### config.mk
export PLATFORM = asap7
export DESIGN_NAME = uart_mmio_flat
export DESIGN_NICKNAME = d
export VERILOG_FILES = /design/src/rtl/uart_mmio_if.sv /design/src/rtl/uart_mmio.sv /design/src/flat_wrapper.sv
export SDC_FILE = /design/constraint.sdc
export NUM_CORES = 1
export LEC_CHECK = 0
export BUFFER_PORTS_ARGS = -buffer_cell BUFx2_ASAP7_75t_R
export CELL_PAD_IN_SITES_DETAIL_PLACEMENT = 1
export CELL_PAD_IN_SITES_GLOBAL_PLACEMENT = 2
export CORE_MARGIN = 1
export CORE_UTILIZATION = 40
export CORNER = BC
export DETAILED_ROUTE_END_ITERATION = 8
export GPL_TIMING_DRIVEN = 0
export PLACE_DENSITY = 0.88
export SLEW_MARGIN = 20
export SYNTH_ARGS = -nofsm -noshare
export SYNTH_HDL_FRONTEND = slang
export SYNTH_SLANG_ARGS = --single-unit
### constraint.sdc
# times in ps, capacitances in fF
create_clock -name CLK -period 410 [get_ports CLK]
set_input_delay 82 -clock CLK [delete_from_list [all_inputs] [get_ports CLK]]
set_output_delay 82 -clock CLK [all_outputs]
set_load 2 [all_outputs]
### src/rtl/uart_mmio_if.sv
// Data-memory port between the core's M stage and the UART peripheral.
// No valid/ready pair: a strobe (MemWrite lane or MemRead) qualified by CS is a
// single-cycle request that is always accepted on the rising edge it is sampled,
// and ReadData is a zero-latency combinational response in the same cycle.
interface uart_mmio_if;
  logic        CS;
  logic [1:0]  RegAddr;
  logic        MemRead;
  logic [3:0]  MemWrite;
  logic [31:0] WriteData;
  logic [31:0] ReadData;

  modport master (
    output CS, RegAddr, MemRead, MemWrite, WriteData,
    input  ReadData
  );

  modport slave (
    input  CS, RegAddr, MemRead, MemWrite, WriteData,
    output ReadData
  );
endinterface

### src/rtl/uart_mmio.sv
// Memory-mapped 8N1 UART: TX FIFO feeding a serializer, and a synchronized
// RX deserializer with a single holding register. Registers: 0 = DATA, 1 = STATUS.
module uart_mmio #(
  parameter int unsigned DIVISOR    = 868,
  parameter int unsigned FIFO_DEPTH = 16
) (
  input  logic       CLK,
  input  logic       RESET,
  uart_mmio_if.slave bus,
  output logic       TX,
  input  logic       RX,
  output logic       IRQ,
  output logic [1:0] dbg_tx_state_o,
  output logic [1:0] dbg_rx_state_o
);
  localparam int unsigned PW = $clog2(FIFO_DEPTH);
  localparam int unsigned CW = PW + 1;
  localparam logic [15:0]   BIT_LAST  = 16'(DIVISOR - 1);
  localparam logic [15:0]   HALF_LAST = 16'(DIVISOR / 2 - 1);
  localparam logic [CW-1:0] DEPTH_C   = CW'(FIFO_DEPTH);

  typedef enum logic [1:0] {TX_IDLE, TX_START, TX_DATA, TX_STOP} tx_state_e;
  typedef enum logic [1:0] {RX_IDLE, RX_START, RX_DATA, RX_STOP} rx_state_e;

  // ---------------- TX FIFO ----------------
  logic [7:0]    fifo_mem_q [FIFO_DEPTH];
  logic [PW-1:0] wr_ptr_q, wr_ptr_d, rd_ptr_q, rd_ptr_d;
  logic [CW-1:0] fifo_cnt_q, fifo_cnt_d;
  logic          push_req, fifo_push, fifo_pop, fifo_full, fifo_empty;

  // Fullness uses the count at the start of the cycle, so a same-cycle pop frees no slot.
  assign push_req   = bus.CS & bus.MemWrite[0] & (bus.RegAddr == 2'd0);
  assign fifo_full  = (fifo_cnt_q == DEPTH_C);
  assign fifo_empty = (fifo_cnt_q == '0);
  assign fifo_push  = push_req & ~fifo_full;

  always_comb begin
    wr_ptr_d   = wr_ptr_q;
    rd_ptr_d   = rd_ptr_q;
    fifo_cnt_d = fifo_cnt_q;
    if (fifo_push) wr_ptr_d = wr_ptr_q + PW'(1);
    if (fifo_pop)  rd_ptr_d = rd_ptr_q + PW'(1);
    case ({fifo_push, fifo_pop})
      2'b10:   fifo_cnt_d = fifo_cnt_q + CW'(1);
      2'b01:   fifo_cnt_d = fifo_cnt_q - CW'(1);
      default: fifo_cnt_d = fifo_cnt_q;
    endcase
  end

  always_ff @(posedge CLK) begin
    if (fifo_push) fifo_mem_q[wr_ptr_q] <= bus.WriteData[7:0];
  end

  // ---------------- TX serializer ----------------
  tx_state_e   tx_state_q, tx_state_d;
  logic [15:0] tx_cnt_q, tx_cnt_d;
  logic [2:0]  tx_bit_q, tx_bit_d;
  logic [7:0]  tx_shift_q, tx_shift_d;
  logic        tx_q, tx_d;
  logic        tx_tick, tx_empty;

  assign tx_tick  = (tx_cnt_q == BIT_LAST);
  assign tx_empty = fifo_empty & (tx_state_q == TX_IDLE);

  always_comb begin
    tx_state_d = tx_state_q;
    tx_cnt_d   = tx_cnt_q;
    tx_bit_d   = tx_bit_q;
    tx_shift_d = tx_shift_q;
    fifo_pop   = 1'b0;
    case (tx_state_q)
      TX_IDLE: begin
        if (!fifo_empty) begin
          fifo_pop   = 1'b1;
          tx_state_d = TX_START;
          tx_cnt_d   = '0;
          tx_shift_d = fifo_mem_q[rd_ptr_q];
        end
      end
      TX_START: begin
        if (tx_tick) begin
          tx_state_d = TX_DATA;
          tx_cnt_d   = '0;
          tx_bit_d   = '0;
        end else begin
          tx_cnt_d = tx_cnt_q + 16'd1;
        end
      end
      TX_DATA: begin
        if (tx_tick) begin
          tx_cnt_d = '0;
          if (tx_bit_q == 3'd7) begin
            tx_state_d = TX_STOP;
          end else begin
            tx_bit_d   = tx_bit_q + 3'd1;
            tx_shift_d = {1'b0, tx_shift_q[7:1]};
          end
        end else begin
          tx_cnt_d = tx_cnt_q + 16'd1;
        end
      end
      TX_STOP: begin
        if (tx_tick) begin
          tx_cnt_d = '0;
          // Back-to-back frames: go straight to the next start bit.
          if (!fifo_empty) begin
            fifo_pop   = 1'b1;
            tx_state_d = TX_START;
            tx_shift_d = fifo_mem_q[rd_ptr_q];
          end else begin
            tx_state_d = TX_IDLE;
          end
        end else begin
          tx_cnt_d = tx_cnt_q + 16'd1;
        end
      end
      default: tx_state_d = TX_IDLE;
    endcase
    case (tx_state_d)
      TX_START: tx_d = 1'b0;
      TX_DATA:  tx_d = tx_shift_d[0];
      default:  tx_d = 1'b1;
    endcase
  end

  // ---------------- RX deserializer ----------------
  rx_state_e   rx_state_q, rx_state_d;
  logic [15:0] rx_cnt_q, rx_cnt_d;
  logic [2:0]  rx_bit_q, rx_bit_d;
  logic [7:0]  rx_shift_q, rx_shift_d;
  logic        rx_s1_q, rx_s2_q, rx_prev_q;
  logic        rx_tick, rx_stop_ok, rx_stop_bad;

  assign rx_tick = (rx_cnt_q == BIT_LAST);

  always_comb begin
    rx_state_d  = rx_state_q;
    rx_cnt_d    = rx_cnt_q;
    rx_bit_d    = rx_bit_q;
    rx_shift_d  = rx_shift_q;
    rx_stop_ok  = 1'b0;
    rx_stop_bad = 1'b0;
    case (rx_state_q)
      RX_IDLE: begin
        if (rx_prev_q & ~rx_s2_q) begin
          rx_state_d = RX_START;
          rx_cnt_d   = '0;
        end
      end
      RX_START: begin
        if (rx_cnt_q == HALF_LAST) begin
          rx_cnt_d   = '0;
          rx_bit_d   = '0;
          rx_state_d = rx_s2_q ? RX_IDLE : RX_DATA;
        end else begin
          rx_cnt_d = rx_cnt_q + 16'd1;
        end
      end
      RX_DATA: begin
        if (rx_tick) begin
          rx_cnt_d   = '0;
          rx_shift_d = {rx_s2_q, rx_shift_q[7:1]};
          if (rx_bit_q == 3'd7) rx_state_d = RX_STOP;
          else                  rx_bit_d   = rx_bit_q + 3'd1;
        end else begin
          rx_cnt_d = rx_cnt_q + 16'd1;
        end
      end
      RX_STOP: begin
        if (rx_tick) begin
          rx_cnt_d    = '0;
          rx_state_d  = RX_IDLE;
          rx_stop_ok  = rx_s2_q;
          rx_stop_bad = ~rx_s2_q;
        end else begin
          rx_cnt_d = rx_cnt_q + 16'd1;
        end
      end
      default: rx_state_d = RX_IDLE;
    endcase
  end

  // ---------------- Flags and register file ----------------
  logic       rx_valid_q, rx_valid_d, rx_overrun_q, rx_overrun_d;
  logic       tx_overflow_q, tx_overflow_d, rx_frame_err_q, rx_frame_err_d;
  logic       tx_ie_q, tx_ie_d, irq_q, irq_d;
  logic [7:0] rx_data_q, rx_data_d;
  logic       st_wr;
  logic [3:0] clr;
  logic [31:0] status;

  assign st_wr = bus.CS & bus.MemWrite[0] & (bus.RegAddr == 2'd1);
  assign clr   = st_wr ? bus.WriteData[5:2] : 4'b0000;

  // Each flag's set term is OR-ed after the clear, so a same-cycle set wins.
  always_comb begin
    rx_valid_d     = (rx_stop_ok & ~rx_valid_q) | (rx_valid_q & ~clr[0]);
    rx_overrun_d   = (rx_stop_ok & rx_valid_q)  | (rx_overrun_q & ~clr[1]);
    tx_overflow_d  = (push_req & fifo_full)     | (tx_overflow_q & ~clr[2]);
    rx_frame_err_d = rx_stop_bad                | (rx_frame_err_q & ~clr[3]);
    tx_ie_d        = st_wr ? bus.WriteData[6] : tx_ie_q;
    rx_data_d      = (rx_stop_ok & ~rx_valid_q) ? rx_shift_q : rx_data_q;
    irq_d          = rx_valid_q | (tx_empty & tx_ie_q);
  end

  assign status = {17'b0, 7'(fifo_cnt_q), 1'b0, tx_ie_q, rx_frame_err_q,
                   tx_overflow_q, rx_overrun_q, rx_valid_q, tx_empty, fifo_full};

  always_comb begin
    bus.ReadData = '0;
    if (bus.CS) begin
      case (bus.RegAddr)
        2'd0:    bus.ReadData = {24'b0, rx_data_q};
        2'd1:    bus.ReadData = status;
        default: bus.ReadData = '0;
      endcase
    end
  end

  always_ff @(posedge CLK) begin
    if (RESET) begin
      wr_ptr_q       <= '0;
      rd_ptr_q       <= '0;
      fifo_cnt_q     <= '0;
      tx_state_q     <= TX_IDLE;
      tx_cnt_q       <= '0;
      tx_bit_q       <= '0;
      tx_shift_q     <= '0;
      tx_q           <= 1'b1;
      rx_state_q     <= RX_IDLE;
      rx_cnt_q       <= '0;
      rx_bit_q       <= '0;
      rx_shift_q     <= '0;
      rx_s1_q        <= 1'b1;
      rx_s2_q        <= 1'b1;
      rx_prev_q      <= 1'b1;
      rx_valid_q     <= 1'b0;
      rx_overrun_q   <= 1'b0;
      tx_overflow_q  <= 1'b0;
      rx_frame_err_q <= 1'b0;
      tx_ie_q        <= 1'b0;
      rx_data_q      <= '0;
      irq_q          <= 1'b0;
    end else begin
      wr_ptr_q       <= wr_ptr_d;
      rd_ptr_q       <= rd_ptr_d;
      fifo_cnt_q     <= fifo_cnt_d;
      tx_state_q     <= tx_state_d;
      tx_cnt_q       <= tx_cnt_d;
      tx_bit_q       <= tx_bit_d;
      tx_shift_q     <= tx_shift_d;
      tx_q           <= tx_d;
      rx_state_q     <= rx_state_d;
      rx_cnt_q       <= rx_cnt_d;
      rx_bit_q       <= rx_bit_d;
      rx_shift_q     <= rx_shift_d;
      rx_s1_q        <= RX;
      rx_s2_q        <= rx_s1_q;
      rx_prev_q      <= rx_s2_q;
      rx_valid_q     <= rx_valid_d;
      rx_overrun_q   <= rx_overrun_d;
      tx_overflow_q  <= tx_overflow_d;
      rx_frame_err_q <= rx_frame_err_d;
      tx_ie_q        <= tx_ie_d;
      rx_data_q      <= rx_data_d;
      irq_q          <= irq_d;
    end
  end

  assign TX             = tx_q;
  assign IRQ            = irq_q;
  assign dbg_tx_state_o = tx_state_q;
  assign dbg_rx_state_o = rx_state_q;

  // Reads have no side effects and only byte lane 0 carries register bits.
  logic unused_bus;
  assign unused_bus = &{1'b0, bus.MemRead, bus.MemWrite[3:1], bus.WriteData[31:8]};
endmodule

### src/flat_wrapper.sv
// flat-port wrapper written by rule: the top's interface ports become plain ports
module uart_mmio_flat 
#(
  parameter int unsigned DIVISOR    = 868,
  parameter int unsigned FIFO_DEPTH = 16
)
  (CLK, RESET, TX, RX, IRQ, dbg_tx_state_o, dbg_rx_state_o, bus_CS, bus_RegAddr, bus_MemRead, bus_MemWrite, bus_WriteData, bus_ReadData);
  uart_mmio_if bus_i ();
  input  logic CLK;
  input  logic RESET;
  output logic TX;
  input  logic RX;
  output logic IRQ;
  output logic [1:0] dbg_tx_state_o;
  output logic [1:0] dbg_rx_state_o;
  input wire logic [$bits(bus_i.CS)-1:0] bus_CS;
  input wire logic [$bits(bus_i.RegAddr)-1:0] bus_RegAddr;
  input wire logic [$bits(bus_i.MemRead)-1:0] bus_MemRead;
  input wire logic [$bits(bus_i.MemWrite)-1:0] bus_MemWrite;
  input wire logic [$bits(bus_i.WriteData)-1:0] bus_WriteData;
  output wire logic [$bits(bus_i.ReadData)-1:0] bus_ReadData;
  assign bus_i.CS = bus_CS;
  assign bus_i.RegAddr = bus_RegAddr;
  assign bus_i.MemRead = bus_MemRead;
  assign bus_i.MemWrite = bus_MemWrite;
  assign bus_i.WriteData = bus_WriteData;
  assign bus_ReadData = bus_i.ReadData;
  uart_mmio #(.DIVISOR(DIVISOR), .FIFO_DEPTH(FIFO_DEPTH)) u_core (.CLK(CLK), .RESET(RESET), .bus(bus_i), .TX(TX), .RX(RX), .IRQ(IRQ), .dbg_tx_state_o(dbg_tx_state_o), .dbg_rx_state_o(dbg_rx_state_o));
endmodule
### asap7_excerpts/config.mk
# Some lines of asap7/config.mk
# A value set with ?= is a default, which the design's own settings replace.
export DONT_USE_CELLS          = *x1p*_ASAP7* *xp*_ASAP7*
export DONT_USE_CELLS          += SDF* ICG*
export IO_PLACER_H             ?= M4
export IO_PLACER_V             ?= M5
export MIN_ROUTING_LAYER       ?= M2
export MIN_CLK_ROUTING_LAYER   ?= M4
export MAX_ROUTING_LAYER       ?= M7
### asap7_excerpts/tech.lef
# Some lines of asap7/lef/asap7_tech_1x_201209.lef
LAYER M1
  TYPE ROUTING ;
  DIRECTION VERTICAL ;
  PITCH 0.036 ;
  WIDTH 0.018 ;
END M1
LAYER M2
  TYPE ROUTING ;
  DIRECTION HORIZONTAL ;
  WIDTH 0.018 ;
  PITCH 0.045 0.036 ;
END M2
LAYER M3
  TYPE ROUTING ;
  DIRECTION VERTICAL ;
  PITCH 0.036 ;
  WIDTH 0.018 ;
END M3
LAYER M4
  TYPE ROUTING ;
  DIRECTION HORIZONTAL ;
  PITCH 0.048 ;
  WIDTH 0.024 ;
END M4
LAYER M5
  TYPE ROUTING ;
  DIRECTION VERTICAL ;
  PITCH 0.048 ;
  WIDTH 0.024 ;
END M5
LAYER M6
  TYPE ROUTING ;
  DIRECTION HORIZONTAL ;
  PITCH 0.064 ;
  WIDTH 0.032 ;
END M6
LAYER M7
  TYPE ROUTING ;
  DIRECTION VERTICAL ;
  PITCH 0.064 ;
  WIDTH 0.032 ;
  TYPE ROUTING ;
  DIRECTION VERTICAL ;
END M7
# Some lines of asap7/lef/asap7sc7p5t_28_R_1x_220121a.lef
SITE asap7sc7p5t
  CLASS CORE ;
  SIZE 0.054 BY 0.270 ;
END asap7sc7p5t
### asap7_excerpts/setRC.tcl
# Some lines of asap7/setRC.tcl
# kohm/um and fF/um, for estimates until the routed wires are extracted.
set_layer_rc -layer M2 -resistance 4.62311E-02 -capacitance 1.84542E-01
set_layer_rc -layer M3 -resistance 3.63251E-02 -capacitance 1.53955E-01
set_layer_rc -layer M4 -resistance 2.03083E-02 -capacitance 1.89434E-01
set_layer_rc -layer M5 -resistance 1.93005E-02 -capacitance 1.71593E-01
set_layer_rc -layer M6 -resistance 1.18619E-02 -capacitance 1.76146E-01
set_layer_rc -layer M7 -resistance 1.25311E-02 -capacitance 1.47030E-01
set_wire_rc -signal -resistance 3.23151E-02 -capacitance 1.73323E-01
set_wire_rc -clock -resistance 5.13971E-02 -capacitance 1.44549E-01
### asap7_excerpts/cells.lib
/* An excerpt, not the whole library; the values are those that the flow read. Cells: for some kinds
   of gate, the type with the most instances after synthesis of the first run. It also covers part
   of the worst setup path after synthesis of the first run. Delay tables are given for some arcs of
   that path, cut to the rows and columns near its slews and loads. Of an arc's conditions, only
   those that set its delay on the path are kept. Further tables are examples, with their first few
   index points only. Units and nominal conditions, the same in each file, are given once.
   Everything else is left out. */
/* asap7/lib/NLDM/asap7sc7p5t_INVBUF_RVT_FF_nldm_220122.lib.gz */
library (asap7sc7p5t_INVBUF_RVT_FF_nldm_211120) {
  delay_model : table_lookup;
  capacitive_load_unit (1,ff);
  leakage_power_unit : "1pW";
  time_unit : "1ps";
  voltage_unit : "1V";
  nom_temperature : 0;
  nom_voltage : 0.77;
  operating_conditions (PVT_0P77V_0C) {
    process : 1;
    temperature : 0;
    voltage : 0.77;
  }
  lu_table_template (delay_template_7x7_x1) {
    variable_1 : input_net_transition;
    variable_2 : total_output_net_capacitance;
  }
  cell (BUFx2_ASAP7_75t_R) {
    area : 0.0729;
    leakage_power () {
      value : 86.9786;
    }
    pin (Y) {
      direction : output;
      function : "A";
      max_capacitance : 92.16;
      timing () {
        related_pin : "A";
        timing_sense : positive_unate;
        timing_type : combinational;
        cell_rise (delay_template_7x7_x1) {
          index_1 ("5, 10, 20");
          index_2 ("5.76, 11.52");
          values ( \
            "19.2469, 27.0069", \
            "20.7855, 28.5441", \
            "23.4934, 31.2509" \
          );
        }
      }
    }
    pin (A) {
      direction : input;
      capacitance : 0.577042;
      rise_capacitance : 0.577042;
      fall_capacitance : 0.576706;
    }
  }
  cell (INVx1_ASAP7_75t_R) {
    area : 0.04374;
    leakage_power () {
      value : 32.6162;
    }
    pin (Y) {
      direction : output;
      function : "!A";
      max_capacitance : 46.08;
      timing () {
        related_pin : "A";
        timing_sense : negative_unate;
        timing_type : combinational;
        cell_rise (delay_template_7x7_x1) {
          index_1 ("20, 40");
          index_2 ("1.44, 2.88, 5.76");
          values ( \
            "11.5546, 16.0743, 23.6779", \
            "15.3862, 21.4407, 30.6086" \
          );
        }
      }
    }
    pin (A) {
      direction : input;
      capacitance : 0.683716;
      rise_capacitance : 0.683678;
      fall_capacitance : 0.683716;
    }
  }
}
/* asap7/lib/NLDM/asap7sc7p5t_OA_RVT_FF_nldm_211120.lib.gz */
library (asap7sc7p5t_OA_RVT_FF_nldm_211120) {
  lu_table_template (delay_template_7x7_x1) {
    variable_1 : input_net_transition;
    variable_2 : total_output_net_capacitance;
  }
  cell (OA21x2_ASAP7_75t_R) {
    area : 0.10206;
    leakage_power () {
      value : 118.393;
    }
    pin (Y) {
      direction : output;
      function : "(A1 * B) + (A2 * B)";
      max_capacitance : 92.16;
      timing () {
        related_pin : "A1";
        timing_sense : positive_unate;
        timing_type : combinational;
        cell_rise (delay_template_7x7_x1) {
          index_1 ("20, 40");
          index_2 ("1.44, 2.88, 5.76");
          values ( \
            "20.0816, 22.6091, 26.9702", \
            "24.225, 26.8158, 31.2289" \
          );
        }
      }
    }
    pin (A1) {
      direction : input;
      capacitance : 0.618357;
      rise_capacitance : 0.61012;
      fall_capacitance : 0.618357;
    }
    pin (A2) {
      direction : input;
      capacitance : 0.64849;
      rise_capacitance : 0.64849;
      fall_capacitance : 0.648421;
    }
    pin (B) {
      direction : input;
      capacitance : 0.636321;
      rise_capacitance : 0.636321;
      fall_capacitance : 0.629252;
    }
  }
}
/* asap7/lib/NLDM/asap7sc7p5t_SIMPLE_RVT_FF_nldm_211120.lib.gz */
library (asap7sc7p5t_SIMPLE_RVT_FF_nldm_250407) {
  lu_table_template (delay_template_7x7) {
    variable_1 : input_net_transition;
    variable_2 : total_output_net_capacitance;
  }
  power_lut_template (power_template_7x7) {
    variable_1 : input_transition_time;
    variable_2 : total_output_net_capacitance;
  }
  cell (AND4x1_ASAP7_75t_R) {
    area : 0.10206;
    pin (Y) {
      direction : output;
      function : "(A * B * C * D)";
      max_capacitance : 46.08;
      timing () {
        related_pin : "D";
        timing_sense : positive_unate;
        timing_type : combinational;
        cell_rise (delay_template_7x7) {
          index_1 ("10, 20, 40");
          index_2 ("0.72, 1.44, 2.88, 5.76, 11.52");
          values ( \
            "22.1376, 25.022, 29.858, 38.2563, 53.791", \
            "23.1777, 26.0617, 30.894, 39.2961, 54.8279", \
            "24.6138, 27.5692, 32.4811, 40.9674, 56.5559" \
          );
        }
      }
    }
    pin (A) {
      direction : input;
      capacitance : 0.65759;
      rise_capacitance : 0.656388;
      fall_capacitance : 0.65759;
    }
    pin (B) {
      direction : input;
      capacitance : 0.613859;
      rise_capacitance : 0.613859;
      fall_capacitance : 0.603316;
    }
    pin (C) {
      direction : input;
      capacitance : 0.612111;
      rise_capacitance : 0.612111;
      fall_capacitance : 0.600632;
    }
    pin (D) {
      direction : input;
      capacitance : 0.630056;
      rise_capacitance : 0.630056;
      fall_capacitance : 0.617848;
    }
  }
  cell (FAx1_ASAP7_75t_R) {
    area : 0.20412;
    pin (CON) {
      direction : output;
      function : "(!A * !B) + (!A * !CI) + (!B * !CI)";
      max_capacitance : 46.08;
      timing () {
        related_pin : "CI";
        timing_sense : negative_unate;
        timing_type : combinational;
        when : "(A * !B)";
        cell_fall (delay_template_7x7) {
          index_1 ("10, 20, 40, 80");
          index_2 ("0.72, 1.44, 2.88");
          values ( \
            "12.4386, 15.5025, 21.48", \
            "15.3452, 18.5059, 24.4997", \
            "19.2568, 23.4233, 30.4684", \
            "24.2047, 29.6151, 38.8998" \
          );
        }
      }
    }
    pin (SN) {
      direction : output;
      function : "(A * B * !CI) + (A * !B * CI) + (!A * B * CI) + (!A * !B * !CI)";
      max_capacitance : 46.08;
    }
    pin (A) {
      direction : input;
      capacitance : 2.04328;
      rise_capacitance : 2.04328;
      fall_capacitance : 2.0414;
    }
    pin (B) {
      direction : input;
      capacitance : 2.24198;
      rise_capacitance : 2.23871;
      fall_capacitance : 2.24198;
    }
    pin (CI) {
      direction : input;
      capacitance : 1.65129;
      rise_capacitance : 1.64904;
      fall_capacitance : 1.65129;
    }
  }
  cell (NAND2x1_ASAP7_75t_R) {
    area : 0.08748;
    cell_leakage_power : 73.0228;
    leakage_power () {
      value : 73.0228;
    }
    pin (Y) {
      direction : output;
      function : "(!A) + (!B)";
      max_capacitance : 46.08;
      internal_power () {
        related_pin : "B";
        rise_power (power_template_7x7) {
          index_1 ("5, 10, 20");
          index_2 ("0.72, 1.44");
          values ( \
            "0.258992, 0.283162", \
            "0.236216, 0.257186", \
            "0.228164, 0.240709" \
          );
        }
      }
    }
    pin (A) {
      direction : input;
      capacitance : 1.07898;
      rise_capacitance : 1.07898;
      fall_capacitance : 1.04531;
    }
    pin (B) {
      direction : input;
      capacitance : 1.08055;
      rise_capacitance : 1.07894;
      fall_capacitance : 1.08055;
    }
  }
  cell (OR3x1_ASAP7_75t_R) {
    area : 0.08748;
    pin (Y) {
      direction : output;
      function : "(A) + (B) + (C)";
      max_capacitance : 46.08;
      timing () {
        related_pin : "A";
        timing_sense : positive_unate;
        timing_type : combinational;
        cell_fall (delay_template_7x7) {
          index_1 ("20, 40");
          index_2 ("0.72, 1.44");
          values ( \
            "22.079, 24.6317", \
            "26.5332, 29.1725" \
          );
        }
      }
    }
    pin (A) {
      direction : input;
      capacitance : 0.653695;
      rise_capacitance : 0.653695;
      fall_capacitance : 0.652467;
    }
    pin (B) {
      direction : input;
      capacitance : 0.613187;
      rise_capacitance : 0.60146;
      fall_capacitance : 0.613187;
    }
    pin (C) {
      direction : input;
      capacitance : 0.646268;
      rise_capacitance : 0.633163;
      fall_capacitance : 0.646268;
    }
  }
}
/* asap7/lib/NLDM/asap7sc7p5t_SEQ_RVT_FF_nldm_220123.lib */
library (asap7sc7p5t_SEQ_RVT_FF_nldm_220123) {
  lu_table_template (delay_template_7x7) {
    variable_1 : input_net_transition;
    variable_2 : total_output_net_capacitance;
  }
  power_lut_template (passive_power_template_7x1) {
    variable_1 : input_transition_time;
  }
  cell (DFFHQNx1_ASAP7_75t_R) {
    area : 0.2916;
    leakage_power () {
      value : 150.698;
    }
    pin (QN) {
      direction : output;
      function : "IQN";
      max_capacitance : 46.08;
      timing () {
        related_pin : "CLK";
        timing_sense : non_unate;
        timing_type : rising_edge;
        cell_rise (delay_template_7x7) {
          index_1 ("5, 10");
          index_2 ("2.88, 5.76, 11.52");
          values ( \
            "42.5329, 51.6495, 67.6078", \
            "44.0722, 53.2093, 69.1807" \
          );
        }
      }
    }
    pin (CLK) {
      direction : input;
      capacitance : 0.52201;
      rise_capacitance : 0.517449;
      fall_capacitance : 0.52201;
      internal_power () {
        when : "(!D * !QN)";
        fall_power (passive_power_template_7x1) {
          index_1 ("5, 10");
          values ( \
            "0.729938, 0.724046" \
          );
        }
      }
    }
    pin (D) {
      direction : input;
      capacitance : 0.62135;
      rise_capacitance : 0.62135;
      fall_capacitance : 0.619256;
    }
    ff (IQN,IQNN) {
      clocked_on : "CLK";
      next_state : "!D";
    }
  }
}
-- The excerpt's cells in the synthesized netlist of the first run
- cells by type (cell type ; number ; area (um^2)):
    NAND2x1 ; 228 ; 19.945
    DFFHQNx1 ; 221 ; 64.444
    OA21x2 ; 162 ; 16.534
    INVx1 ; 125 ; 5.468
    BUFx2 ; 91 ; 6.634
    OR3x1 ; 53 ; 4.636
    AND4x1 ; 12 ; 1.225
    FAx1 ; 2 ; 0.408
    other types (31) ; 395 ; 43.390
    total ; 1289 ; 162.684

-- Cell delays on the worst setup path before layout of the first run
OpenSTA, ideal clock, no wires.
- path type: register to register
- clock arrival at the launching flip-flop: 0.0 ps
- arc by arc (cell type ; timing arc ; edges ; input transition (ps) ; load capacitance (fF) ; cell delay (ps) ; output arrival (ps)):
    DFFHQNx1 ; CLK -> QN ; rise -> rise ; 0.0 ; 5.14 ; 48.1 ; 48.1
    AND4x1 ; A -> Y ; rise -> rise ; 38.5 ; 0.63 ; 25.9 ; 74.0
    AND4x1 ; D -> Y ; rise -> rise ; 10.4 ; 3.24 ; 30.9 ; 105.0
    AND4x1 ; D -> Y ; rise -> rise ; 25.2 ; 0.58 ; 23.0 ; 128.0
    BUFx2 ; A -> Y ; rise -> rise ; 9.8 ; 8.15 ; 23.9 ; 151.9
    OAI21x1 ; A2 -> Y ; rise -> fall ; 27.0 ; 4.90 ; 18.7 ; 170.6
    INVx1 ; A -> Y ; fall -> rise ; 28.1 ; 3.89 ; 21.1 ; 191.7
    FAx1 ; CI -> CON ; rise -> fall ; 28.8 ; 1.96 ; 23.0 ; 214.8
    INVx1 ; A -> Y ; fall -> rise ; 31.7 ; 1.65 ; 14.6 ; 229.3
    FAx1 ; CI -> CON ; rise -> fall ; 17.8 ; 1.09 ; 16.3 ; 245.7
    OR3x1 ; A -> Y ; fall -> fall ; 24.6 ; 1.36 ; 25.4 ; 271.0
    NOR3x1 ; C -> Y ; fall -> rise ; 12.0 ; 1.96 ; 13.5 ; 284.6
    OA21x2 ; A1 -> Y ; rise -> rise ; 21.6 ; 0.65 ; 19.0 ; 303.6
    OA21x2 ; A2 -> Y ; rise -> rise ; 6.7 ; 0.62 ; 14.2 ; 317.8
- arrival time: 317.8 ps
- data required time: 394.9 ps
- path slack: 77.1 ps

==> results of run 1 <==
-- final timing paths --
kind	slack [ps]	end	startpoint	cells after the start
setup / recovery	54	u_core.fifo_cnt_q[3]	u_core.tx_cnt_q[10]	13
hold / removal	22	u_core.rx_s1_q	RX	2
setup reg to reg	54	u_core.fifo_cnt_q[3]	u_core.tx_cnt_q[10]	13
hold reg to reg	32	u_core.rx_s2_q	u_core.rx_s1_q	1
-- power by group --
| group | switching, W | total [W] | leakage [nW] | internal [W] |
|---|---|---|---|---|
| logic | 0.000443 | 0.000823 | 83.4 | 0.000380 |
| registers | 0.0000430 | 0.000952 | 31.4 | 0.000909 |
| clock network | 0.000308 | 0.000725 | 5.91 | 0.000417 |
| total | 0.000795 | 0.00250 | 121 | 0.00171 |
-- layout make-up --
cell class                 count  share of cell area, %
multi-input combinational    822                   46.9
sequential                   221                   36.3
buffer                       120                   5.40
clock buffer                  47                   3.91
inverter                     125                   3.08
tap                          148                   2.43
timing repair buffer          33                   1.36
tie                           19                  0.469
clock inverter                 2                 0.0987
-- stage by stage --
stage | power (W) | utilization, % | setup WS (ps) | hold WS, ps | instance area, um^2
finish | 0.00250 | 44.2 | 53.6 | 22.1 | 177
CTS | 0.00251 | 44.2 | 54.7 | 18.3 | 177
global placement | 0.00180 | 42.4 | 40.8 | 31.7 | 170
detailed placement | 0.00180 | 42.4 | 38.2 | 31.1 | 170
global route | 0.00258 | 44.2 | 41.0 | 16.9 | 177
floorplan | 0.00168 | - | 77.1 | 30.4 | 163
-- per-layer routing --
| metal | global-route usage [%] | share of wire (%) | vias up | wire length (um) |
|---|---|---|---|---|
| M3 | 18.2 | 48 | 471 | 1780 |
| M4 | 1.56 | 6.7 | 69 | 248 |
| M6 | 0 | 0 | 0 | 0 |
| M5 | 1.28 | 2.1 | 0 | 78 |
| M2 | 22.7 | 43 | 6552 | 1600 |
| M7 | 0 | 0 | - | 0 |
| M1 | - | - | 4510 | - |
-- kinds of logic after synthesis --
| kind of cell | share of synthesized area, % |
|---|---|
| DFF | 39.6 |
| adders and majority gates | 0.251 |
| xor gates and xnor gates | 0.887 |
| buffers and inverters | 9.25 |
| other | 0.0269 |
| and+or+nand+nor | 25.4 |
| AOI/OAI and AO/OA | 24.6 |
-- cells in the final DEF, fill, tap and decap left out, types with 17 or more instances in the layout --
master	n
NAND2x1	228
DFFHQNx1	221
OA21x2	162
BUFx2	130
INVx1	125
OA211x2	89
OR3x1	53
AO21x1	47
NOR2x1	30
AND2x2	27
BUFx8	24
OAI21x1	22
BUFx3	22
AND3x1	20
TIELOx1	19
OR4x1	18
OR5x1	17
-- registers in the layout, indices dropped and copies added, names as in the netlist, 2 cells and up, named ones only --
signal and count:
u_core.tx_bit_q 3, u_core.dbg_tx_state_o 2, u_core.tx_cnt_q 16, u_core.rd_ptr_q 4
u_core.fifo_mem_q 128, u_core.fifo_cnt_q 5, u_core.wr_ptr_q 4, u_core.rx_cnt_q 16
u_core.rx_shift_q 8, u_core.dbg_rx_state_o 2, u_core.rx_bit_q 3, u_core.rx_data_q 8
u_core.tx_shift_q 8
==> results.ini, run 1 <==
[worst_setup_path]
path_max_fanout=10
start_kind=flip-flop
crit_path_top_delay_cell=DFFHQNx1
path_class=flip-flop to flip-flop
cpMostUsedCell=AND4x1
path_cells=AND4x1 > AND4x1 > AND4x1 > BUFx2 > OAI21x1 > INVx1 > FAx1 > INVx1 > FAx1 > OR3x1 > NOR3x1 > OA21x2 > OA21x2
cp.required_ps=476
crit_path_end_kind=flip-flop
cp_num_buf_inv=3
crit_family=simple AND/OR/NAND/NOR gates
crit_path_max_incr_delay_ps=55
cp_data_arrival_time_ps=422

[final_layout]
fillers=2526
seq_area_um2=64.4
drive_gt1_share_pct=36.9
synthToLayoutAreaGrowth_pct=8.98
nets=1414
antenna_cells=0
multi_input_area_um2=83.1
fin_cells=1537

[logic_synthesis]
synthCells=1289
ys_seq_area_share_pct=39.6
synth_area_per_cell_um2=0.126
synth.largest_area_cell=DFFHQNx1
synthArstFlopShare_pct=0
synth_ff_type=DFFHQNx1
yosysMostFrequentCell=NAND2x1
synth_area_um2=163
ys_top_cells_by_area=DFFHQNx1 (40%), NAND2x1 (12%), OA21x2 (10%)
synth_top_area_share_pct=39.6
yosysWarnings=1
synth_seq_cells=221
synth_cell_types=39
ys_top_cells_by_count=NAND2x1 (228), DFFHQNx1 (221), OA21x2 (162)

[timing]
slew_viol_final=0
period_minus_slack_ps=356
final-setup-viol-count=0
period_share_pct=86.9
tightest_slew_ps=63.4
hold_violations=0
fmax_mhz=2810
rsz0062_at_grt=false
max_slew_margin_pct=80.2
clock-skew-final_ps=5.12
tns_ps=0

[cts]
cts_buffers=27
clk_pin_slew_ps=12
cts_tree=built
clock_sinks=221
cts_buffer_depth=3
cts_setup_buffers=0
post_cts_resized=0
clk_latency_ps=75
postCtsHoldBufs=0
h-tree-depth=1
cts-root-buf=BUFx4

[run_status]
status=finished clean

[pwr]
ir_worst_vdd_uv=5210
power_density_mw_per_mm2=14100
p_leak_nw=121

[floorplanning]
fp-row-count=74
io_pins=81
die_area_um2=491
start_util_pct=40.5
die-width_um=22.2
core_um2=401
die_h_um=22.2

[grt]
grt_pass1_wl_um=5700
grt_pass1_vias=10800
grt_overflow_total=0
grt_start_max_net_pins=14
grt_usage_pct=9.04

[place]
dp_hpwl_um=2690
gp_congestion=0.571
port_buffers=33
dp_cells=1488

[route]
vias=11600
via_per_inst=7.55
ant_nets=0
totalWireLength_um=3710
drtIter0Drc=238
wl_per_cell_um=2.41
route.detailed.drc=0
dr.pass1.iters=5

[job]
maxCapViolations=0

[worst_hold_path]
hold_class=input pin to flip-flop

(Power assumes the default switching activity.)
==> run 2: changes to the inputs <==
- PLACE_DENSITY: 0.88 -> 0.9
- SETUP_SLACK_MARGIN: unset -> 40.0
==> run 2 against run 1 <==
Flip-flop and latch count unchanged; critical path type unchanged; via count down 0.42%; combinational power about the same.
==> results.ini, run 2 (synthesized netlist as in run 1, its figures left out) <==
[floorplanning]
start_util_pct=40.5  ; unchanged
die_h_um=22.2  ; unchanged
die_area_um2=491  ; unchanged
fp-row-count=74  ; unchanged
core_um2=401  ; unchanged
io_pins=81  ; unchanged
die-width_um=22.2  ; unchanged

[cts]
clk_pin_slew_ps=12  ; about the same
cts_setup_buffers=0  ; unchanged
clock_sinks=221  ; unchanged
post_cts_resized=0  ; unchanged
clk_latency_ps=76  ; was 75 ps
cts_buffer_depth=3  ; unchanged
cts-root-buf=BUFx4  ; unchanged
h-tree-depth=1  ; unchanged
cts_buffers=26  ; was 27
cts_tree=built  ; unchanged
postCtsHoldBufs=0  ; unchanged

[final_layout]
regMostFlops=u_core.fifo_mem_q  ; unchanged
top_regs=u_core.fifo_mem_q: 128 flops, u_core.rx_cnt_q: 16 flops, u_core.tx_cnt_q: 16 flops  ; unchanged
nets=1413  ; was 1414
largest_reg_flops=128  ; unchanged
drive_gt1_share_pct=36.8  ; was 36.9%
final_common_cell=NAND2x1  ; unchanged
synthToLayoutAreaGrowth_pct=8.87  ; was 8.98%
fin_cells=1533  ; was 1537
antenna_cells=0  ; unchanged
mostFrequentLayoutCells=NAND2x1 (228), DFFHQNx1 (220), OA21x2 (162)  ; was NAND2x1 (228), DFFHQNx1 (221), OA21x2 (162)

[worst_hold_path]
hold_class=input pin to flip-flop  ; unchanged
min_from=RX  ; unchanged

[route]
wl_m4_um=259  ; was 248 um
vias=11600  ; about the same
route.detailed.drc=0  ; unchanged
totalWireLength_um=3700  ; was 3710 um
ant_nets=0  ; unchanged
drtIter0Drc=311  ; was 238
routed-wl-m3_um=1780  ; about the same
dr.pass1.iters=6  ; was 5
wl_per_cell_um=2.41  ; about the same
via_per_inst=7.54  ; was 7.55
drt-m2-wl_um=1560  ; was 1600 um

[timing]
slew_viol_final=0  ; unchanged
period_minus_slack_ps=359  ; was 356 ps
max_slew_margin_pct=80.4  ; was 80.2%
hold_violations=0  ; unchanged
final-setup-viol-count=0  ; unchanged
fmax_mhz=2790  ; was 2810 MHz
clock-skew-final_ps=6.23  ; was 5.12 ps
rsz0062_at_grt=false  ; unchanged
tns_ps=0  ; unchanged
period_share_pct=87.6  ; was 86.9%
tightest_slew_ps=62.7  ; was 63.4 ps

[grt]
grt_pass1_vias=10900  ; was 10800
grt_usage_pct=9.13  ; was 9.04%
grt_overflow_total=0  ; unchanged
grt_pass1_wl_um=5760  ; was 5700 um
grt_start_max_net_pins=14  ; unchanged

[worst_setup_path]
path_class=flip-flop to flip-flop  ; unchanged
r2r-start=u_core.tx_cnt_q[14]  ; was u_core.tx_cnt_q[10]
start_kind=flip-flop  ; unchanged
crit_path_end_kind=flip-flop  ; unchanged
path_max_fanout=10  ; unchanged
endpoint=u_core.fifo_cnt_q[3]  ; unchanged
r2r_end=u_core.fifo_cnt_q[3]  ; unchanged
worst-r2r-setup-slack_ps=51  ; was 54 ps
cp_data_arrival_time_ps=425  ; was 422 ps
rr_worst_depth=13  ; unchanged
cp-startpoint=u_core.tx_cnt_q[14]  ; was u_core.tx_cnt_q[10]
cp.required_ps=476  ; about the same

[pwr]
ir_worst_vdd_uv=4600  ; was 5210 uV
power_density_mw_per_mm2=14100  ; about the same
p_leak_nw=121  ; about the same

[place]
dp_hpwl_um=2680  ; was 2690 um
gp_congestion=0.573  ; was 0.571
port_buffers=33  ; unchanged
dp_cells=1488  ; unchanged

[run_status]
status=finished clean  ; unchanged

[job]
maxCapViolations=0  ; unchanged

run 2: report_power, final:
part           internal (W)  switching [W]
Combinational      0.000380       0.000445
Sequential         0.000909      0.0000430
Clock              0.000421       0.000299
run 2: worst min-delay path by stage:
stage,cells past startpoint,slack (ps),end
after detailed placement,1,32,u_core.rx_s2_q
after global routing,2,17,u_core.rx_s1_q
after CTS,2,20,u_core.rx_s1_q
after floorplan,1,30,u_core.rx_s2_q
after global placement,1,32,u_core.rx_s2_q
final,2,23,u_core.rx_s1_q
run 2: critical path, stage by stage, from the launching register on:
cell,delay [ps]
DFFHQNx1,54
AND4x1,27
AND4x1,33
AND4x1,24
BUFx2,25
OAI21x1,21
INVx1,23
FAx1,25
INVx1,15
FAx1,20
OR3x1,27
NOR3x1,14
OA21x2,20
OA21x2,14
run 2: routing by layer:
metal | up-vias | track usage, % | part of all wire [%]
M1 | 4505 | - | -
M2 | 6506 | 22.3 | 42
M3 | 463 | 18.6 | 48
M4 | 79 | 1.74 | 7.0
M5 | 0 | 1.55 | 2.5
M6 | 0 | 0 | 0
M7 | - | 0 | 0
run 2: metrics by stage:
stage	hold slack (ps)	worst slack (ps)	utilization (%)	cell area [um^2]	total power (W)
6_report	23.1	51.0	44.1	177	0.00250
3_5_place_dp	31.7	36.8	42.4	170	0.00180
2_1_floorplan	30.4	77.1	-	163	0.00168
5_1_grt	17.1	41.6	44.1	177	0.00257
3_3_place_gp	32.0	39.9	42.4	170	0.00179
4_1_cts	20.2	51.5	44.1	177	0.00250
run 2: layout make-up:
type | instances | area [um^2]
fill | 2496 | 224
multi-input combinational | 822 | 83.1
sequential | 221 | 64.5
buffer | 120 | 9.58
clock buffer | 45 | 6.91
inverter | 125 | 5.47
tap | 148 | 4.32
timing repair buffer | 33 | 2.41
tie | 19 | 0.831
==> run 3: changes to the inputs <==
- CORE_UTILIZATION: 40 -> 41
- CTS_BUF_LIST: unset -> BUFx4_ASAP7_75t_R
- PLACE_DENSITY: 0.9 -> 0.92
==> run 3 against run 2 <==
Hold slack better by 2.1 ps; first-iteration DRC count is 2.6% higher; critical endpoint unchanged; flip-flop and latch count stayed put; count of clock-buffer cells in the layout is 7 higher; largest cell class unchanged; clock power is 14% lower.
==> results.ini, run 3 (synthesized netlist as in run 1, its figures left out) <==
[worst_setup_path]
cpMostUsedCell=AND4x1  ; unchanged
start_kind=flip-flop  ; unchanged
crit_path_top_delay_cell=DFFHQNx1  ; unchanged
path_cells=AND4x1 > AND4x1 > AND4x1 > BUFx2 > OAI21x1 > INVx1 > FAx1 > INVx1 > FAx1 > OR3x1 > NOR3x1 > OA21x2 > OA21x2  ; unchanged
cp_num_buf_inv=3  ; unchanged
crit_path_end_kind=flip-flop  ; unchanged
cp.required_ps=472  ; was 476 ps
path_class=flip-flop to flip-flop  ; unchanged
crit_path_max_incr_delay_ps=54  ; about the same
cp_data_arrival_time_ps=418  ; was 425 ps
path_max_fanout=10  ; unchanged
rr_worst_depth=13  ; unchanged
path_depth=13  ; unchanged
crit_family=simple AND/OR/NAND/NOR gates  ; unchanged

[final_layout]
synthToLayoutAreaGrowth_pct=8.29  ; was 8.87%
top_regs=u_core.fifo_mem_q: 128 flops, u_core.rx_cnt_q: 16 flops, u_core.tx_cnt_q: 16 flops  ; unchanged
mostFrequentLayoutCells=NAND2x1 (228), DFFHQNx1 (220), OA21x2 (162)  ; unchanged
final_common_cell=NAND2x1  ; unchanged
regMostFlops=u_core.fifo_mem_q  ; unchanged
antenna_cells=0  ; unchanged
drive_gt1_share_pct=37.7  ; was 36.8%
nets=1427  ; was 1413
largest_reg_flops=128  ; unchanged
fillers=2546  ; was 2496

[worst_hold_path]
hold_class=input pin to flip-flop  ; unchanged
min_path_cells=2  ; unchanged

[timing]
hold_violations=0  ; unchanged
period_minus_slack_ps=356  ; was 359 ps
max_slew_margin_pct=80.4  ; about the same
period_share_pct=86.8  ; was 87.6%
fmax_mhz=2810  ; was 2790 MHz
slew_viol_final=0  ; unchanged
final-setup-viol-count=0  ; unchanged
clock-skew-final_ps=4.79  ; was 6.23 ps
rsz0062_at_grt=false  ; unchanged
tightest_slew_ps=62.7  ; about the same
tns_ps=0  ; unchanged

[floorplanning]
die-width_um=21.9  ; was 22.2 um
die_h_um=21.9  ; was 22.2 um
io_pins=81  ; unchanged
die_area_um2=480  ; was 491 um^2
fp-row-count=73  ; was 74
start_util_pct=41.5  ; was 40.5%
core_um2=392  ; was 401 um^2

[pwr]
p_leak_nw=119  ; was 121 nW
ir_worst_vdd_uv=4550  ; was 4600 uV
power_density_mw_per_mm2=13600  ; was 14100 mW/mm^2
finalPower_w=0.00239  ; was 0.00250 W

[cts]
cts-root-buf=BUFx4  ; unchanged
clk_pin_slew_ps=13  ; was 12 ps
clk_latency_ps=71  ; was 76 ps
clock_sinks=221  ; unchanged
h-tree-depth=2  ; was 1
cts_buffers=40  ; was 26
cts_buffer_depth=3  ; unchanged
cts_tree=built  ; unchanged
postCtsHoldBufs=0  ; unchanged

[job]
maxCapViolations=0  ; unchanged

[route]
totalWireLength_um=3710  ; was 3700 um
dr.pass1.iters=3  ; was 6
via_per_inst=7.50  ; was 7.54
drtIter0Drc=319  ; was 311
route.detailed.drc=0  ; unchanged
vias=11600  ; about the same
ant_nets=0  ; unchanged
wl_per_cell_um=2.39  ; was 2.41 um

[grt]
grt_start_max_net_pins=11  ; was 14
grt_pass1_vias=10900  ; about the same
grt_usage_pct=9.26  ; was 9.13%
grt_pass1_wl_um=5750  ; was 5760 um
grt_overflow_total=0  ; unchanged

[place]
port_buffers=33  ; unchanged
dp_hpwl_um=2690  ; was 2680 um
gp_congestion=0.572  ; was 0.573

[run_status]
status=finished clean  ; unchanged

[run 3: cell types whose count changed in the layout (fill, tap and decap cells not counted), sizes merged]
| cell | previous run | this run |
|---|---|---|
| BUF | 198 | 205 |
| INV | 125 | 137 |
[run 3: area by class of cell]
type                    count  area [um^2]  area share (%)
multi-input cells         822         83.1            47.2
flip-flops and latches    221         64.5            36.6
plain buffers             120         9.58            5.44
inverters                 125         5.47            3.10
clock buffers              52         5.31            3.01
well taps                 146         4.26            2.42
repair buffers             33         2.41            1.37
tie cells                  19        0.831           0.472
clock inverters            12        0.714           0.406
[run 3: routing by layer]
layer | GRT usage (%) | routed length [um] | up-vias
M5 | 1.74 | 83 | 0
M1 | - | - | 4538
M2 | 22.2 | 1550 | 6541
M7 | 0 | 0 | -
M6 | 0 | 0 | 0
M4 | 1.96 | 261 | 90
M3 | 19.0 | 1810 | 463
[run 3: worst register-to-register path, stage by stage, from the launching register on]
cell	delay, ps
DFFHQNx1	54
AND4x1	28
AND4x1	33
AND4x1	25
BUFx2	26
OAI21x1	25
INVx1	23
FAx1	25
INVx1	15
FAx1	18
OR3x1	26
NOR3x1	14
OA21x2	20
OA21x2	14
[run 3: report_power, final]
group,leakage [nW],internal (W),switching [W]
Clock,4.37,0.000308,0.000307
Sequential,31.4,0.000908,0.0000431
Combinational,83.4,0.000380,0.000444
[run 3: repair_timing]
action | 4_1_cts | 5_1_grt
setup endpoints to repair | 0 | 1
gates resized for setup | 0 | 1
setup buffers | 0 | 0
[run 3: final timing paths]
check / start / endpoint / slack [ps]
setup / recovery: u_core.tx_cnt_q[14] / u_core.fifo_cnt_q[3] / 54
hold / removal: RX / u_core.rx_s1_q / 25
setup reg to reg: u_core.tx_cnt_q[14] / u_core.fifo_cnt_q[3] / 54
hold reg to reg: u_core.rx_s1_q / u_core.rx_s2_q / 30
[run 3: stage by stage]
stage	setup slack (ps)	cell area, um^2	utilization [%]	hold WS (ps)	instances
5_1_grt	42.6	176	45.0	21.1	1550
2_1_floorplan	77.1	163	-	30.4	1307
6_report	54.1	176	45.0	25.2	1550
3_3_place_gp	39.6	170	43.4	33.8	1486
4_1_cts	53.1	176	45.0	23.2	1550
3_5_place_dp	37.2	170	43.4	32.8	1486
